$ cat config.mk
export PLATFORM = asap7
export DESIGN_NAME = alu_issue_rv
export DESIGN_NICKNAME = d
export VERILOG_FILES = /design/src/rtl/alu_issue_rv.sv
export SDC_FILE = /design/constraint.sdc
export NUM_CORES = 2
export LEC_CHECK = 0
export ABC_AREA = 1
export BUFFER_PORTS_ARGS = -buffer_cell BUFx3_ASAP7_75t_R
export CAP_MARGIN = 20
export CORE_AREA = 2 2 46.2 46.4
export CORNER = BC
export CTS_BUF_LIST = BUFx2_ASAP7_75t_R
export CTS_CLUSTER_SIZE = 24
export DETAILED_ROUTE_END_ITERATION = 12
export DIE_AREA = 0 0 48.2 48.4
export PLACE_DENSITY = 0.79
export SYNTH_ARGS = -nofsm -noshare
export SYNTH_HDL_FRONTEND = slang
export SYNTH_SLANG_ARGS = --single-unit
export TNS_END_PERCENT = 50
$ cat constraint.sdc
# times in ps, capacitances in fF
create_clock -name clock -period 330 [get_ports clock]
set_input_delay 82.5 -clock clock [delete_from_list [all_inputs] [get_ports clock]]
set_output_delay 82.5 -clock clock [all_outputs]
set_load 1 [all_outputs]
$ cat src/rtl/alu_issue_rv.sv
// Issue/writeback stage in front of alu_rv: one OP/OP-IMM instruction in flight,
// operands from a 32x32 register file, result written back after ALU_LATENCY cycles.
module alu_issue_rv #(
  parameter int ALU_LATENCY = 1
) (
  input  logic        clock,
  input  logic        reset,
  input  logic        instr_valid,
  output logic        instr_ready,
  input  logic [31:0] instruction,
  output logic        enable,
  output logic [2:0]  funct3,
  output logic [6:0]  funct7,
  output logic [31:0] register_data_1,
  output logic [31:0] register_data_2,
  input  logic [31:0] register_data_out,
  output logic        retire_valid,
  output logic [4:0]  retire_rd,
  output logic [31:0] retire_data,
  output logic        illegal,
  input  logic [4:0]  dbg_addr,
  output logic [31:0] dbg_data
);
  localparam logic [6:0] OPC_OP  = 7'b0110011;
  localparam logic [6:0] OPC_IMM = 7'b0010011;
  localparam logic [2:0] WAIT_LAST = (ALU_LATENCY >= 2) ? 3'(ALU_LATENCY - 2) : 3'd0;

  typedef enum logic [2:0] {S_IDLE, S_ISSUE, S_WAIT, S_WB, S_ILL} state_t;

  state_t      state, state_nxt;
  logic [2:0]  wcnt, wcnt_nxt;
  logic [31:0] ir;
  logic [31:0] rf [32];
  logic        accept, in_legal, busy, is_op, is_shift;
  logic [4:0]  rs1, rs2, rd;
  logic [31:0] rdata_a, rdata_b;

  assign rs1 = ir[19:15];
  assign rs2 = ir[24:20];
  assign rd  = ir[11:7];

  assign accept   = instr_valid & instr_ready;
  assign in_legal = (instruction[6:0] == OPC_OP) || (instruction[6:0] == OPC_IMM);
  assign busy     = (state == S_ISSUE) || (state == S_WAIT) || (state == S_WB);
  assign is_op    = (ir[6:0] == OPC_OP);
  // funct3 001/101 are the immediate shifts; they keep funct7 for SRLI/SRAI selection
  assign is_shift = !is_op && (ir[13:12] == 2'b01);

  assign rdata_a  = (rs1 == 5'd0) ? 32'd0 : rf[rs1];
  assign rdata_b  = (rs2 == 5'd0) ? 32'd0 : rf[rs2];
  assign dbg_data = (dbg_addr == 5'd0) ? 32'd0 : rf[dbg_addr];

  always_comb begin
    state_nxt = state;
    wcnt_nxt  = wcnt;
    case (state)
      S_IDLE:  if (accept) state_nxt = in_legal ? S_ISSUE : S_ILL;
      S_ISSUE: begin
        wcnt_nxt  = 3'd0;
        state_nxt = (ALU_LATENCY == 1) ? S_WB : S_WAIT;
      end
      S_WAIT: begin
        if (wcnt == WAIT_LAST) state_nxt = S_WB;
        else                   wcnt_nxt  = wcnt + 3'd1;
      end
      S_WB:    state_nxt = S_IDLE;
      S_ILL:   state_nxt = S_IDLE;
      default: state_nxt = S_IDLE;
    endcase
  end

  // Outputs are forced to their reset values while reset is high, so a WB
  // coinciding with reset never retires.
  always_comb begin
    instr_ready     = 1'b0;
    enable          = 1'b0;
    funct3          = 3'd0;
    funct7          = 7'd0;
    register_data_1 = 32'd0;
    register_data_2 = 32'd0;
    retire_valid    = 1'b0;
    retire_rd       = 5'd0;
    retire_data     = 32'd0;
    illegal         = 1'b0;
    if (!reset) begin
      instr_ready = (state == S_IDLE);
      illegal     = (state == S_ILL);
      if (busy) begin
        enable          = (state == S_ISSUE);
        funct3          = ir[14:12];
        funct7          = (is_op || is_shift) ? ir[31:25] : 7'd0;
        register_data_1 = rdata_a;
        if (is_op)         register_data_2 = rdata_b;
        else if (is_shift) register_data_2 = {27'd0, ir[24:20]};
        else               register_data_2 = {{20{ir[31]}}, ir[31:20]};
      end
      if (state == S_WB) begin
        retire_valid = 1'b1;
        retire_rd    = rd;
        retire_data  = register_data_out;
      end
    end
  end

  always_ff @(posedge clock) begin
    if (reset) begin
      state <= S_IDLE;
      wcnt  <= 3'd0;
      ir    <= 32'd0;
      for (int i = 0; i < 32; i++) rf[i] <= 32'd0;
    end else begin
      state <= state_nxt;
      wcnt  <= wcnt_nxt;
      if (accept) ir <= instruction;
      if ((state == S_WB) && (rd != 5'd0)) rf[rd] <= register_data_out;
    end
  end
endmodule

==> impl_metrics.csv <==
group,metric,value,unit
timing,rsz0062_at_grt,"yes",
cells_and_area,area_delta_synth_final,13.31,%
cells_and_area,final_layout_size_suffix_gt1_frac,0.2804,
worst_setup_path,path_class,"reg2out",
hold_path,whs_path_depth,4,
place,dpl.cell_count,8943,
drt,drt_iter0_markers,2213,
clock_network,cts_num_sinks,1040,
floorplan,fp.dieH,48.40,um
timing,fin_ws,-140.9,ps
worst_setup_path,max_stage_delay,52,ps
hold_path,hold_end,"rf[6][20]",
worst_setup_path,crit_top_cell,"AOI21x1",
drt,wl_m3,18830,um
power,leakage,810.4,nW
timing,min_period,470.9,ps
worst_setup_path,end_kind,"output pin",
grt,grt_max_degree,69,
worst_setup_path,reg2reg_slack,16,ps
worst_setup_path,cp_cell_sequence,"BUFx6f -> BUFx12f -> BUFx12f -> BUFx12f -> BUFx12f -> NOR2x1 -> AOI21x1 -> AOI21x1 -> AOI21x1 -> AOI21x1 -> NAND2x1 -> AOI21x1 -> BUFx3",
drt,wl_per_cell,4.423,um
cells_and_area,nFillCells,8670,
clock_network,clk_pin_slew,20,ps
drt,drc_errors,0,
floorplan,ios,219,
cells_and_area,final_util,0.6353,
hold_path,hold_class,"in2reg",
yosys,synth.yosys.seq_area_share,0.2786,
drt,vias_per_cell,10.20,
drt,route.m4.wl,10350,um
drt,ant_nets,0,
grt,grt_util_all_layers,0.2045,
drt,first_pass_iters,7,
place,port_buffers,218,
drt,num_vias,98470,
yosys,syn_nets,8557,
floorplan,start_util,0.5607,
timing,period_share,1.427,
cells_and_area,n_antenna_cell,0,
cells_and_area,finalNonFillerCells,9657,
clock_network,cts_made_buffers,183,
timing,holdWs,12.90,ps
floorplan,dieArea,2333,um^2
worst_setup_path,cp_slowest_cell,"DFFHQNx3",
worst_setup_path,critPathLaunchType,"flip-flop",
yosys,synthCells,8485,
place,hpwl,26840,um
timing,slew-limit-headroom,0.4641,
timing,setup_viol,144,
grt,overflow,0,
worst_setup_path,reg2reg_depth,10,
drt,drt_wl_total,42720,um
timing,finClkSkew,12.89,ps
worst_setup_path,cp.arrival,388,ps
run_status,violations,"negative setup slack",
cells_and_area,nets,9181,
worst_setup_path,r2r_start,"state[1]",
worst_setup_path,cp_data_required_time,248,ps
grt,grt_pass1_wl,56650,um
grt,grt_pass1_vias,82250,
worst_setup_path,critical_path.max_fanout,18,
timing,slew_viol_final,0,
floorplan,num_rows,163,
timing,max_freq,2124,MHz
yosys,synth_area_per_cell,0.1283,um^2
run_status,status,"finished with violations",
yosys,syn_area,1089,um^2
timing,tightest_slew,171.5,ps
yosys,yosysWarningCount,1,
timing,final_hold_viol_count,0,
worst_setup_path,timing.rr.end,"rf[9][22]",
clock_network,cts_tree,"built",
clock_network,cts_root_buffer,"BUFx2",
yosys,ys_seq_elements,1040,
yosys,yosysUniqueCellTypes,31,
power,powerDensity,11210,nW/um^2
power,peakVddDrop,3.927,mV
hold_path,min-delay-start,"register_data_out[20]",
floorplan,die_x,48.20,um
place,place.gp.congestion,0.6578,
clock_network,clock_path_buffers,3,
clock_network,clk_latency,120,ps
floorplan,coreArea,1942,um^2
clock_network,cts_max_level,4,
run,cap_violations,0,
drt,drt-m2-wl,10410,um
-- how the worst max path moves through the flow --
stage                      from                   to  slack, ps
detailed placement  dbg_addr[1]         dbg_data[28]        -31
finish                flip-flop  register_data_2[30]       -141
floorplan           dbg_addr[2]         dbg_data[22]         13
global placement    dbg_addr[1]         dbg_data[28]        -29
global route          flip-flop  register_data_2[30]       -154
CTS                   flip-flop  register_data_2[14]       -125
-- where the power goes --
part / total [W] / internal (W) / switching, W
registers: 0.00481 / 0.00478 / 0.0000336
clock network: 0.00306 / 0.00106 / 0.00199
logic: 0.00596 / 0.00243 / 0.00353
total: 0.0138 / 0.00827 / 0.00556
-- final cells by class --
class,count,area (um^2),area share
Clock buffer,248,18.08,0.01466
Clock inverter,77,4.695,0.003806
Inverter,265,12.58,0.01020
Multi-Input combinational cell,6232,700.9,0.5682
Sequential cell,1040,303.8,0.2463
Tap cell,408,11.90,0.009645
Timing Repair Buffer,1384,181.2,0.1469
Timing Repair inverter,3,0.3791,0.0003073
-- cells in the mapped netlist (all sizes together) --
library cell,n,area [um^2]
AOI21,1306,152.3
DFFHQN,1040,303.3
OAI22,998,145.5
BUF,948,79.39
OAI21,885,103.2
AO21,764,66.83
NAND2,652,60.65
NOR2,636,55.64
AND2,336,29.39
OA21,301,30.72
INV,265,11.80
AOI211,201,35.17
AND3,92,8.048
OA211,26,3.033
OR2,20,1.750
OA22,6,0.8748
AND4,3,0.3062
OR3,2,0.1750
AO221,1,0.1458
NAND3,1,0.1604
OR4,1,0.1021
OR5,1,0.1166
-- what timing repair did --
action	in CTS	in global routing
hold buffers	114	16
setup buffers	74	90
pin swaps	157	255
setup endpoints to repair	144	145
gates resized for setup	363	335
endpoints found under the hold margin	67	23
gates cloned	45	65
-- sequential cells by signal (all words and copies together), names as in the netlist, named ones only --
signal / cells
rf: 992
state: 3
wcnt: 3
ir: 32
-- worst max-delay path, delay by kind of cell (launching register included) --
| kind | cells | cell delay (ps) |
|---|---|---|
| and+or+nand+nor | 2 | 25 |
| AOI/OAI and AO/OA | 5 | 55 |
| buffers and inverters | 6 | 103 |
| DFF | 1 | 52 |
-- placed cells by master (no fill, tap or decap), drive strengths merged --
cell    synthesis  final
AND2          336    336
AND3           92     92
AND4            3      3
AO21          764    764
AO221           1      1
AOI21        1306   1306
AOI211        201    201
BUF           948   1632
DFFHQN       1040   1040
INV           265    345
NAND2         652    652
NAND3           1      1
NOR2          636    636
OA21          301    301
OA211          26     26
OA22            6      6
OAI21         885    885
OAI22         998    998
OR2            20     20
OR3             2      2
OR4             1      1
OR5             1      1
-- cells by family after synthesis --
logic type / count (synthesis) / share of synthesized area
simple gates: 1744 / 0.1436
buf+inv: 1213 / 0.08376
flops: 1040 / 0.2786
compound gates: 4488 / 0.4941
-- through the flow --
step | setup slack, ps | total power [W] | setup TNS, ps | instance area (um^2)
after floorplan | 13.28 | 0.008843 | 0 | 1089
after global placement | -29.38 | 0.009817 | -655.7 | 1136
after detailed placement | -30.59 | 0.009864 | -676.8 | 1136
after CTS | -125.3 | 0.01315 | -10656 | 1199
after global routing | -154.3 | 0.01397 | -13140 | 1234
final | -140.9 | 0.01383 | -11084 | 1234
-- layer usage --
| layer | vias up | track usage | part of all wire |
|---|---|---|---|
| M7 | - | 0.001186 | 0.0015 |
| M6 | 31 | 0.001803 | 0.0054 |
| M5 | 196 | 0.07944 | 0.066 |
| M4 | 2260 | 0.1374 | 0.24 |
| M3 | 12910 | 0.3848 | 0.44 |
| M2 | 51620 | 0.4066 | 0.24 |
| M1 | 31460 | - | - |
(Power assumes the default switching activity.)
